## config.mk

```make
export PLATFORM = asap7
export DESIGN_NAME = paritysel_seq
export DESIGN_NICKNAME = d
export VERILOG_FILES = /design/src/rtl/paritysel_pkg.sv /design/src/rtl/paritysel_seq.sv
export SDC_FILE = /design/constraint.sdc
export NUM_CORES = 1
export LEC_CHECK = 0
export ABC_AREA = 1
export BUFFER_PORTS_ARGS = -buffer_cell BUFx2_ASAP7_75t_R
export CAP_MARGIN = 20
export CORE_MARGIN = 2
export CORE_UTILIZATION = 45
export CORNER = WC
export CTS_CLUSTER_DIAMETER = 25
export DETAILED_ROUTE_END_ITERATION = 10
export PLACE_DENSITY = 0.75
export SLEW_MARGIN = 20
export SYNTH_ARGS = -nofsm -noshare
export SYNTH_HDL_FRONTEND = slang
export SYNTH_SLANG_ARGS = --single-unit
```

## constraint.sdc

```tcl
# times in ps, capacitances in fF
create_clock -name clk -period 330 [get_ports clk]
set_clock_uncertainty 20 [all_clocks]
set_input_delay 33 -clock clk [delete_from_list [all_inputs] [get_ports clk]]
set_output_delay 33 -clock clk [all_outputs]
set_load 0.5 [all_outputs]
```

## src/rtl/paritysel_pkg.sv

```systemverilog
// Shared constants and types for the parity-select burst sequencer.
// SEL_W sizes both the select value and the remaining-beat counter.
package paritysel_pkg;

    localparam int unsigned SEL_W = 5;

    typedef enum logic [0:0] {
        ST_IDLE = 1'b0,
        ST_RUN  = 1'b1
    } state_e;

    typedef logic [SEL_W-1:0] sel_t;
    typedef logic [SEL_W-1:0] beat_cnt_t;

    // Low bit of sel tells the downstream mux to pick operand B.
    function automatic logic pick_b(input sel_t sel_v);
        return sel_v[0];
    endfunction

endpackage

```

## src/rtl/paritysel_seq.sv

```systemverilog
// Burst sequencer: accepts one request (operands, start select, length) and
// emits len+1 beats with an incrementing select value under valid/ready flow control.
module paritysel_seq
    import paritysel_pkg::*;
#(
    parameter int unsigned WIDTH = 8
) (
    input  logic             clk,
    input  logic             rst,
    input  logic             in_valid,
    output logic             in_ready,
    input  logic [WIDTH-1:0] in_data_a,
    input  logic [WIDTH-1:0] in_data_b,
    input  logic [4:0]       in_sel_start,
    input  logic [4:0]       in_len,
    output logic [4:0]       sel,
    output logic [WIDTH-1:0] data_a,
    output logic [WIDTH-1:0] data_b,
    output logic             out_valid,
    input  logic             out_ready,
    output logic             out_last,
    output logic             exp_pick_b
);

    state_e           state_q,     state_d;
    sel_t             sel_q,       sel_d;
    beat_cnt_t        rem_q,       rem_d;
    logic [WIDTH-1:0] data_a_q,    data_a_d;
    logic [WIDTH-1:0] data_b_q,    data_b_d;
    logic             out_valid_q, out_valid_d;
    logic             out_last_q,  out_last_d;

    // Next-state logic: capture in IDLE, advance or hold the burst in RUN.
    always_comb begin
        state_d     = state_q;
        sel_d       = sel_q;
        rem_d       = rem_q;
        data_a_d    = data_a_q;
        data_b_d    = data_b_q;
        out_valid_d = out_valid_q;
        out_last_d  = out_last_q;
        case (state_q)
            ST_IDLE: begin
                if (in_valid) begin
                    state_d     = ST_RUN;
                    sel_d       = in_sel_start;
                    rem_d       = in_len;
                    data_a_d    = in_data_a;
                    data_b_d    = in_data_b;
                    out_valid_d = 1'b1;
                    out_last_d  = (in_len == 5'd0);
                end else begin
                    out_valid_d = 1'b0;
                    out_last_d  = 1'b0;
                end
            end
            ST_RUN: begin
                // A stall leaves every beat register untouched.
                if (out_ready) begin
                    if (rem_q == 5'd0) begin
                        state_d     = ST_IDLE;
                        out_valid_d = 1'b0;
                        out_last_d  = 1'b0;
                    end else begin
                        sel_d      = sel_q + 5'd1;
                        rem_d      = rem_q - 5'd1;
                        out_last_d = (rem_q == 5'd1);
                    end
                end else begin
                    state_d = ST_RUN;
                end
            end
            default: begin
                state_d     = ST_IDLE;
                out_valid_d = 1'b0;
                out_last_d  = 1'b0;
            end
        endcase
    end

    // State registers with synchronous reset; reset aborts any burst in flight.
    always_ff @(posedge clk) begin
        if (rst) begin
            state_q     <= ST_IDLE;
            sel_q       <= 5'd0;
            rem_q       <= 5'd0;
            data_a_q    <= {WIDTH{1'b0}};
            data_b_q    <= {WIDTH{1'b0}};
            out_valid_q <= 1'b0;
            out_last_q  <= 1'b0;
        end else begin
            state_q     <= state_d;
            sel_q       <= sel_d;
            rem_q       <= rem_d;
            data_a_q    <= data_a_d;
            data_b_q    <= data_b_d;
            out_valid_q <= out_valid_d;
            out_last_q  <= out_last_d;
        end
    end

    assign in_ready   = (state_q == ST_IDLE) && !rst;
    assign exp_pick_b = pick_b(sel_q);
    assign sel        = sel_q;
    assign data_a     = data_a_q;
    assign data_b     = data_b_q;
    assign out_valid  = out_valid_q;
    assign out_last   = out_last_q;

endmodule

```

---- After elaboration in Yosys (flattened, before gate mapping) ----
Cells that the tools add are included.
word-level totals
  input port bits ......................... 30
  logic and storage cells ................. 41
  output and inout bits ................... 25
  flip-flop bits (word level) ............. 29
operators by class
  $add $sub $neg .......................... 2
  muxes and demuxes ....................... 19
  eq/ne operators ......................... 5
  reduce and logical (&&, ||, !) cells .... 7
  bitwise operators ....................... 1
operators by type and width
  kind                   count
  $mux W5                6
  $pmux W5 S2            2
  $logic_not A5 Y1       2
  $mux W1                8
  $ne A2 B2 Y1 const B   3
  $pmux W1 S2            3
  $add A5 B1 Y5 const B  1
  $eq A5 B1 Y1 const B   1
  $sub A5 B1 Y5 const B  1
  $reduce_and A2 Y1      2
  $reduce_and A3 Y1      1
  $ne A2 B1 Y1 const B   1
  $logic_and A1 B1 Y1    1
  $logic_not A1 Y1       1
  $not A1 Y1             1

---- Logic depth before layout (Yosys ltp) ----
Gate-level depths: netlist (run 1).
  depth after elaboration ................. 4
  mapped depth ............................ 7
  mapped depth without buffers ............ 6

---- Worst setup path after synthesis (run 1) ----
No wires, ideal clock.
  path type ............................... register to register
  from .................................... register rem_q[0]
  to ...................................... register rem_q[3]
  path buffers ............................ 0
  cell stages (with the launch flop) ...... 7
  clock period less this slack ............ 366.1 ps
  setup time .............................. 29.9 ps
  setup slack ............................. -36.1 ps
  data arrival time ....................... 316.2 ps
  cell sequence ........................... DFFHQNx1 AND2x4 NAND2x2 OAI21x1 AOI21x1 OAI21x1 AOI21x1
on the way
  cells in the longest elaborated chain, start to end .. 4
  elaborated cells between the ends (all ways) .. 7
ends and longest elaborated chain
  element                   RTL line             source
  start: declaration        paritysel_seq.sv:27  beat_cnt_t rem_q, rem_d;
  start signal: assignment  paritysel_seq.sv:94  rem_q <= rem_d;
  $sub A5 B1 Y5             paritysel_seq.sv:66  rem_d = rem_q - 5'd1;
  $mux W5                   paritysel_seq.sv:60  if (rem_q == 5'd0) begin
  $mux W5                   paritysel_seq.sv:59  if (out_ready) begin
  $pmux W5 S2               paritysel_seq.sv:42  case (state_q)
Parallel ways exist; a longest one is shown, timed or not. The select of a mux whose other input is x is not followed.
A chain may end at the register's enable or synchronous reset.

---- Worst setup path in the final report (run 1) ----
  from .................................... register state_q
  to ...................................... register sel_q[2], in the netlist sel[2]
on the way
  cells in the longest elaborated chain, start to end .. 3
  elaborated cells between the ends (all ways) .. 6
ends and longest elaborated chain
  element                      RTL line             source
  start: declaration           paritysel_seq.sv:25  state_e state_q, state_d;
  start signal: assignment     paritysel_seq.sv:92  state_q <= state_d;
  $not A1 Y1 (no line)         n/a
  $ne A2 B2 Y1 (no line)       n/a
  $reduce_and A3 Y1 (no line)  n/a
  end signal: assignment       paritysel_seq.sv:93  sel_q <= sel_d;
  end: declaration             paritysel_seq.sv:26  sel_t sel_q, sel_d;
Parallel ways exist; a longest one is shown, timed or not.

==> results of run 1 <==
==> power by group <==
group	switching [uW]	leakage, uW	internal (uW)
clock	30.1	0.0231	55.6
combinational	46.7	0.310	58.0
sequential	6.95	0.0808	95.5
total	83.8	0.414	209
==> layout make-up <==
cell class	count	area, sq um
inverter	31	1.43
fill	242	13.6
multi-input combinational	112	11.9
tap	50	1.46
clock buffer	8	1.21
timing repair buffer	115	8.97
sequential	29	8.46
==> through the flow <==
| step | hold slack [ps] | TNS, ps | cells | utilization, % |
|---|---|---|---|---|
| CTS | 7.11 | -58.4 | 341 | 70.0 |
| global route | 6.97 | -347 | 345 | 71.1 |
| global placement | 58.6 | 0 | 301 | 62.1 |
| detailed placement | 58.2 | -11.1 | 301 | 62.1 |
| finish | 10.7 | -147 | 345 | 71.1 |
| floorplan | 26.2 | -218 | 181 | - |
==> worst max-delay path, cell delays in order, from the launching register on <==
cell	delay (ps)
DFFHQNx1	91
BUFx2	41
BUFx2	34
NOR2x2	25
INVx2	17
OAI21x1	16
BUFx6f	38
OAI21x1	18
AOI21x1	21
==> layer usage <==
metal	share of wire, %	track usage (%)	vias to the layer above
M7	0	0	-
M1	-	-	804
M4	7.5	2.19	36
M2	38	11.2	1041
M6	0	0	0
M5	5.8	2.41	0
M3	49	11.3	102
==> state kept, by name, indices dropped and copies added (netlist names) <==
| signal | count |
|---|---|
| out_valid | 1 |
| data_a | 8 |
| sel | 5 |
| out_last | 1 |
| state_q | 1 |
| data_b | 8 |
| rem_q | 5 |
==> kinds of logic (layout without fill, tap and decap cells) <==
group,after synthesis,after routing
AOI/OAI and AO/OA,68,68
and+or+nand+nor,39,39
xor gates and xnor gates,5,5
DFF,29,29
buffers and inverters,40,154
==> cells in the final DEF, fill, tap and decap left out, types with 6 or more instances in the layout <==
cell type	instances
BUFx3	10
DFFHQNx1	29
INVx1	27
AOI21x1	17
BUFx6f	6
AND2x2	6
OA21x2	36
BUFx2	104
NAND2x1	16
AO21x1	7
OAI21x1	7
==> repair_timing <==
item / in CTS / in global routing
endpoints found under the setup margin: 10 / 29
resized for setup: 5 / 4
pin swaps: 0 / 0
hold buffers: 28 / 0
setup buffers: 4 / 4
endpoints found under the hold margin: 23 / 0
==> worst max path at each step <==
stage / slack (ps) / cells past startpoint / startpoint / endpoint
2_1_floorplan: -34 / 6 / rem_q[0]$_SDFFE_PP0P_ / rem_q[3]$_SDFFE_PP0P_
3_3_place_gp: 4 / 7 / state_q$_SDFF_PP0_ / rem_q[3]$_SDFFE_PP0P_
3_5_place_dp: -4 / 7 / state_q$_SDFF_PP0_ / sel[2]$_SDFFE_PP0P_
4_1_cts: -9 / 8 / state_q$_SDFF_PP0_ / sel[2]$_SDFFE_PP0P_
5_1_grt: -28 / 8 / state_q$_SDFF_PP0_ / rem_q[0]$_SDFFE_PP0P_
6_report: -16 / 8 / state_q$_SDFF_PP0_ / sel[2]$_SDFFE_PP0P_
==> impl_results.md, run 1 <==
- Hold EP: rem_q[1]$_SDFFE_PP0P_
- WL M3: 277 um
- Cell with the most instances after synthesis: OA21x2
- Final setup vio count: 16
- Complex-gate fraction of the synthesized area: between 30% and 40%
- Worst hold stages: 3
- Synth top cells by count: OA21x2, INVx1, DFFHQNx1
- # port buffers: 54
- Placed Area: 29.2 sq um
- Die area: about 120 sq um
- Synth top area cells: DFFHQNx1, OA21x2, AOI21x1, NAND2x1, INVx1
- Root Driver: BUFx2
- Number of cell rows: 25
- N_diodes: 0
- Vias: 1,983
- Static leakage: a little over 0.4 uW
- DR WL M4: 43 um
- Post-synthesis cell count: approximately 180
- Clk slew on worst S/H paths: 46 ps
- Reg2Reg Setup Slack: -16 ps
- GRT Util Overall: 5.59%
- Post-synthesis xor/xnor area fraction: 3.60%
- Fraction of the mapped netlist area in adder cells: 0%
- Synth cell types: 23
- Post-synthesis simple-gate area fraction: 16.8%
- Syn. warnings: 1
- Violation count after the first detailed-route iteration: 30
- Slew margin rel.: 66.4%
- Min-delay worst type: input port to register
- Vias per inst: roughly 5.7
- Largest net degree at the start of global routing: 18
- Global-route wire length before repair: 888 um
- Clock Latency Late Sink: 75 ps
- Worst hold start: rst
- Post-synth ARST share: 0%
- Setup ws final: -15.7 ps
- Syn Area/Cell: 0.123 sq um
- # DRC: 0
- Top cell type's share of synthesized area: approximately 38%
- Max cap viols: 0
- Pwr Total: 293 uW
- Worst reg2reg startpoint: state_q$_SDFF_PP0_
- Syn_nets: approximately 210
- Area grow syn2layout: 50.0%
- First drt pass iteration count: 2
- Dominant synthesized flop cell: DFFHQNx1
- Worst-margin pin slew: 107 ps
- Num CTS Buffers: 5
- Reg-to-Reg End: sel[2]$_SDFFE_PP0P_
- Wl on M2: 214 um
- Final slew viol count: 0
- Nets@finish: 324
- Post-detail-place hpwl: between 400 and 500 um
- Startpoint Class: register
- Vias in the first global route: 1,862
- VDD IR max: 2.71 mV
- H-tree depth: 2
- Routed Antenna Nets: 0
- Core area: 47.0 sq um
- Final hold violations: 0
- Endpoint type of the worst setup path: register
- Initial Util: 47.4%
- Power per cell area: around 8800 nW/um^2
- Worst path required time: 363 ps
- Global-route congestion overflow total: 0
- CTS tree: built
- Synth Register Bits: 29
- Worst slack, placed: -4.20 ps
- Share of layout cells above drive strength 1: 61.0%
- Post-synthesis sequential area ratio: 38.0%
- CTS Buffer Depth: 2
- Fmax: 2890 MHz
- Chip width: 11.0 um
- Critical path class: register to register
- RSZ-0062 raised after global routing: yes
- Reg2Reg Depth: 8
- Fin crit period: between 300 and 400 ps
- Largest fanout on the critical path: 8
- Failing checks: negative setup slack
- Area leader, netlist: DFFHQNx1
- Drt wl/cell: roughly 1.7 um
- Largest family of logic cells by synthesized area: compound AO/OA/AOI/OAI gates
- Mapped Area: 22.3 sq um
- Period utilization: 105%
- Placer congestion estimate: 0.539
- Fin area: 33.4 sq um
- Top Ports: 55
- Data arrival time of the worst path: approximately 380 ps
- Clock sinks: 29
- Final WL: 570 um
- Status: finished with violations
- Height of the die: 11.0 um
No activity file was read; power rests on OpenSTA's default activity.
==> inputs of run 2 (changes only) <==
--- a/constraint.sdc
+++ b/constraint.sdc
@@ -5,2 +5,2 @@
 set_output_delay 33 -clock clk [all_outputs]
-set_load 0.5 [all_outputs]
+set_load 2 [all_outputs]
==> run 2 against run 1 <==
  * The flow still finishes with violations (negative setup slack)
  * Sequential power barely moved
  * First-iteration DRC count rose by 43%
  * Die area did not move
==> impl_results.md, run 2 (synthesis gave the netlist of run 1 again) <==
- Status: finished with violations
- Failing checks: negative setup slack
- Final WL: 533 um (-6.5%)
- # DRC: 0 (unchanged)
- Power per cell area: 8320 nW/um^2 (-5.3%)
- First drt pass iteration count: 2 (unchanged)
- Clock power frac: 22.7% (-6.5 points)
- DR WL M4: 49 um (+14%)
- Static leakage: 0.400 uW (-3.5%)
- Violation count after the first detailed-route iteration: 43 (+43%)
- Most frequent cells in the layout: BUFx2, OA21x2, DFFHQNx1
- Largest fanout on the critical path: 4 (-4)
- Comb power frac: 39.5% (+3.7 points)
- Placer congestion estimate: 0.543 (+0.80%)
- N_diodes: 0 (unchanged)
- Final setup vio count: 7 (-9)
- Number of cell rows: 25 (unchanged)
- Share of layout cells above drive strength 1: 60.6% (-0.46 points)
- Worst hold start: in_len[0]
- Net switching power figure: 84.8 uW (+1.2%)
- Placed Area: 28.9 sq um (-0.85%)
- RSZ-0062 raised after global routing: yes
- Min-delay worst type: input port to register
- # port buffers: 54 (unchanged)
- Top Ports: 55 (unchanged)
- Worst reg2reg startpoint: rem_q[3]$_SDFFE_PP0P_
- Nets@finish: 318 (-1.9%)
- Height of the die: 11.0 um (unchanged)
- Die area: 122 sq um (unchanged)
- Wl on M2: 208 um (-2.8%)
- Root Driver: BUFx2
- Drt wl/cell: 1.57 um (-4.8%)
- Final hold violations: 0 (unchanged)
- Crit path launch: rem_q[3]$_SDFFE_PP0P_
- VDD IR max: 2.26 mV (-17%)
- CTS Buffer Depth: 2 (unchanged)
- Final slew viol count: 0 (unchanged)
- Post-detail-place hpwl: 399 um (-4.5%)
- Core area: 47.0 sq um (unchanged)
- Clk slew on worst S/H paths: 44 ps (-3 ps)
- Clock sinks: 29 (unchanged)
- Global-route wire length before repair: 881 um (-0.79%)
- Routed Antenna Nets: 0 (unchanged)
- Setup ws final: -5.85 ps (+9.86 ps)
- Data arrival time of the worst path: 366 ps (-13 ps)
- Final hold slack: 4.07 ps (-6.64 ps)
- Net Sw Frac: 31.3% (+2.7 points)
- FILL cells: 236 (-2.5%)
- Seq pwr share: 37.8% (+2.8 points)
- Most common cell after layout, fill and taps aside: BUFx2
- Vias per inst: 5.65 (-1.7%)
- Slew margin rel.: 66.9% (+0.53 points)
- Fin area: 32.6 sq um (-2.4%)
- Period utilization: 102% (-3.0 points)
- Chip width: 11.0 um (unchanged)
- Worst-margin pin slew: 106 ps (-1.71 ps)
- H-tree depth: 2 (unchanged)
- Vias: 1,915 (-3.4%)
- Internal: 186 uW (-11%)
- Area grow syn2layout: 46.4%
- GRT Util Overall: 5.47% (-0.12 points)
- WL M3: 239 um (-14%)
- Max cap viols: 0 (unchanged)
- Fin crit period: 336 ps (-9.86 ps)
- Num CTS Buffers: 5 (unchanged)
- Endpoint type of the worst setup path: register
- Startpoint Class: register
- Worst path required time: 360 ps (-3 ps)
- Vias in the first global route: 1,824 (-2.0%)
- CTS tree: built
- Initial Util: 47.4% (unchanged)
- Fmax: 2980 MHz (+2.9%)
- Multi-input gate area: 12.0 sq um (+0.49%)
- Largest net degree at the start of global routing: 18 (unchanged)
- FF+latch area: 8.46 sq um (unchanged)
- Critical path class: register to register
- Clock Latency Late Sink: 73 ps (-2 ps)
- Global-route congestion overflow total: 0 (unchanged)
## run 2: cell types whose count changed in the layout (fill, tap and decap cells not counted)
cell / before / now
BUFx2: 104 / 100
BUFx6f: 6 / 5
INVx3: 1 / 0
INVx4: 0 / 1
BUFx24: 1 / 0
NAND2x2: 1 / 2
NAND2x1: 16 / 15
## run 2: final timing paths
path                                end  slack [ps]  cells after the start
hold reg to reg     sel[2]$_SDFFE_PP0P_          79                      1
hold / removal    rem_q[0]$_SDFFE_PP0P_           4                      4
setup reg to reg    sel[4]$_SDFFE_PP0P_          -6                      7
setup / recovery    sel[4]$_SDFFE_PP0P_          -6                      7
## run 2: metal layers
layer	global-route usage [%]	vias up	share of wire, %
M7	0	-	0
M5	2.25	0	6.8
M2	12.1	967	39
M1	-	792	-
M6	0	0	0
M3	10.2	121	45
M4	2.19	35	9.2
## run 2: timing repair
item,in CTS,in global routing
setup buffers,4,3
endpoints found under the hold margin,22,0
gates resized for setup,12,5
hold buffers,25,0
pin swaps,2,2
setup endpoints to repair,10,29
cloned,1,0
## run 2: power by group through the flow
| stage | logic (uW) | clock network, uW | registers [uW] |
|---|---|---|---|
| 2_1_floorplan | 67.8 | 0 | 106 |
| 3_3_place_gp | 96.7 | 0 | 106 |
| 3_5_place_dp | 96.8 | 0 | 106 |
| 4_1_cts | 105 | 62.7 | 102 |
| 5_1_grt | 113 | 65.5 | 103 |
| 6_report | 107 | 61.6 | 102 |
## run 2: area by class of cell
type | instances | area share [%]
multi-input combinational | 112 | 36.7
sequential | 29 | 25.9
timing repair buffer | 109 | 25.9
tap | 50 | 4.47
inverter | 31 | 4.43
clock buffer | 8 | 2.59
## run 2: critical path, cell delays in order (launching register included)
cell and delay, ps:
DFFHQNx1 106, AND2x4 43, NAND2x2 18, OAI21x1 20
AOI21x1 29, BUFx3 39, OAI21x1 18, AOI21x1 18
## run 2: through the flow
| step | setup WS (ps) | total power [uW] | TNS [ps] | util (%) | instances |
|---|---|---|---|---|---|
| floorplan | -34.3 | 174 | -218 | - | 181 |
| global placement | -1.32 | 202 | -1.32 | 61.6 | 299 |
| detailed placement | -3.04 | 203 | -6.58 | 61.6 | 299 |
| CTS | -7.78 | 271 | -29.5 | 68.5 | 336 |
| global route | -17.8 | 281 | -127 | 69.4 | 339 |
| finish | -5.85 | 271 | -19.9 | 69.4 | 339 |
==> inputs of run 3 (changes only) <==
Settings changed: PLACE_DENSITY 0.75 to 0.72.
Clock period 330 ps to 423 ps, I/O delays scaled along.
==> run 3 against run 2 <==
  * The flow now finishes without violations
  * Largest cell class unchanged
  * Final cell count fell by 8.3%
  * Flip-flop and latch count did not move
  * Non-clock buffer count fell by 28
  * Global-route usage fell by 0.57 points
  * Register-to-register slack improved by 32 ps
  * Via count fell by 7.3%
  * Worst setup slack improved by 28 ps
  * First-iteration DRC count fell by 9.3%
  * Clock power fell by 22%
  * Count of clock-buffer cells in the layout did not move
  * Sequential power fell by 21%
==> impl_results.md, run 3 (synthesis gave the netlist of run 1 again) <==
- Min-delay worst type: input port to register
- Final slew viol count: 0 (unchanged)
- # DRC: 0 (unchanged)
- First drt pass iteration count: 2 (unchanged)
- Die area: 122 sq um (unchanged)
- GRT Util Overall: 4.90% (-0.57 points)
- H-tree depth: 2 (unchanged)
- Critical-path cell list: INVx2 -> BUFx2 -> NOR2x1 -> BUFx2
- Fin crit period: 401 ps
- Nets@finish: 290 (-8.8%)
- Data arrival time of the worst path: 339 ps (-27 ps)
- Slew margin rel.: 32.9% (-34 points)
- Clock sinks: 29 (unchanged)
- Post-route insts no fill: 311 (-8.3%)
- Static leakage: 0.350 uW (-12%)
- Period utilization: 94.9%
- Vias per inst: 5.71 (+1.1%)
- Largest net degree at the start of global routing: 20 (+2)
- Status: completed
- Global-route congestion overflow total: 0 (unchanged)
- # port buffers: 54 (unchanged)
- Setup TNS: 0 ps (+19.9 ps)
- Share of layout cells above drive strength 1: 54.0% (-6.5 points)
- Root Driver: BUFx2
- Critical path class: register to output pin
- Power per cell area: 6680 nW/um^2 (-20%)
- Fmax: 2490 MHz
- FILL cells: 291 (+23%)
- Vias: 1,776 (-7.3%)
- Final hold slack: 4.77 ps (+0.698 ps)
- Top Ports: 55 (unchanged)
- Final setup vio count: 0 (-7)
- CTS tree: built
- Drt wl/cell: 1.61 um (+2.5%)
- Critical Path Max Stage Delay: 110 ps (+4 ps)
- Initial Util: 47.4% (unchanged)
- Chip width: 11.0 um (unchanged)
- Most common cell after layout, fill and taps aside: BUFx2
- Num CTS Buffers: 5 (unchanged)
- Most frequent cells in the layout: BUFx2, OA21x2, INVx1
- Worst path required time: 361 ps (about the same)
- CTS Buffer Depth: 2 (unchanged)
- Number of cell rows: 25 (unchanged)
- Clk slew on worst S/H paths: 40 ps (-3 ps)
- Post-detail-place hpwl: 392 um (-1.9%)
- Area grow syn2layout: 34.2%
- Clock Latency Late Sink: 72 ps (about the same)
- Inst Count DP: 284 (-5.0%)
- Max cap viols: 0 (unchanged)
- Placer congestion estimate: 0.522 (-4.0%)
- Global-route wire length before repair: 770 um (-13%)
- Core area: 47.0 sq um (unchanged)
- Height of the die: 11.0 um (unchanged)
- Violation count after the first detailed-route iteration: 39 (-9.3%)
- Final WL: 501 um (-6.0%)
- CP max stage cell: DFFHQNx1
- Final hold violations: 0 (unchanged)
- Routed Antenna Nets: 0 (unchanged)
- Startpoint Class: register
- Endpoint type of the worst setup path: output pin
- N_diodes: 0 (unchanged)
- Worst-margin pin slew: 215 ps (+109 ps)
- CP most frequent cell: BUFx2
- VDD IR max: 1.89 mV (-16%)
- Vias in the first global route: 1,624 (-11%)
- Largest fanout on the critical path: 11 (+7)
- RSZ-0062 raised after global routing: no
run 3: metrics by stage:
step	total power [uW]	area [sq um]	utilization, %	setup WS [ps]
6_report	200	29.9	63.6	21.8
5_1_grt	207	29.9	63.6	5.54
4_1_cts	199	29.2	62.0	4.02
3_5_place_dp	152	27.7	58.8	33.8
3_3_place_gp	152	27.7	58.8	39.4
2_1_floorplan	136	22.3	-	56.9
run 3: worst max-delay path, delay by kind of cell (launching register included):
kind,cells,cell delay [ps]
buf+inv,3,129
simple gates,1,27
flops,1,110
run 3: repair_timing:
| action | CTS | global route |
|---|---|---|
| hold buffers | 9 | 8 |
| endpoints found under the setup margin | 0 | 1 |
| setup buffers | 0 | 2 |
| gates resized for setup | 0 | 0 |
| hold endpoints to repair | 8 | 8 |
run 3: path summary, 6_finish.rpt:
check | from | to | slack [ps] | cells past startpoint
max reg2reg | state_q$_SDFF_PP0_ | rem_q[3]$_SDFFE_PP0P_ | 26 | 6
min | in_len[2] | out_last$_SDFFE_PP0P_ | 5 | 4
min reg2reg | out_last$_SDFFE_PP0P_ | out_last$_SDFFE_PP0P_ | 78 | 2
max | state_q$_SDFF_PP0_ | in_ready | 22 | 4
run 3: power breakdown:
group	internal, uW	total, uW	switching (uW)
Clock	26.6	48.0	21.3
Sequential	74.6	80.7	6.07
Combinational	35.3	70.9	35.4
run 3: layout make-up:
cell class / instances / area (sq um) / area share (%)
Multi-Input combinational cell: 112 / 11.8 / 39.4
Timing Repair Buffer: 81 / 5.98 / 20.0
Sequential cell: 29 / 8.46 / 28.3
Clock buffer: 8 / 0.846 / 2.83
Inverter: 31 / 1.37 / 4.59
Tap cell: 50 / 1.46 / 4.88
run 3: per-layer routing:
| metal | wire [um] | GRT usage [%] | vias to the layer above |
|---|---|---|---|
| M1 | - | - | 736 |
| M2 | 211 | 10.8 | 909 |
| M3 | 213 | 8.90 | 99 |
| M4 | 42 | 2.32 | 32 |
| M5 | 34 | 1.98 | 0 |
| M6 | 0 | 0 | 0 |
| M7 | 0 | 0 | - |
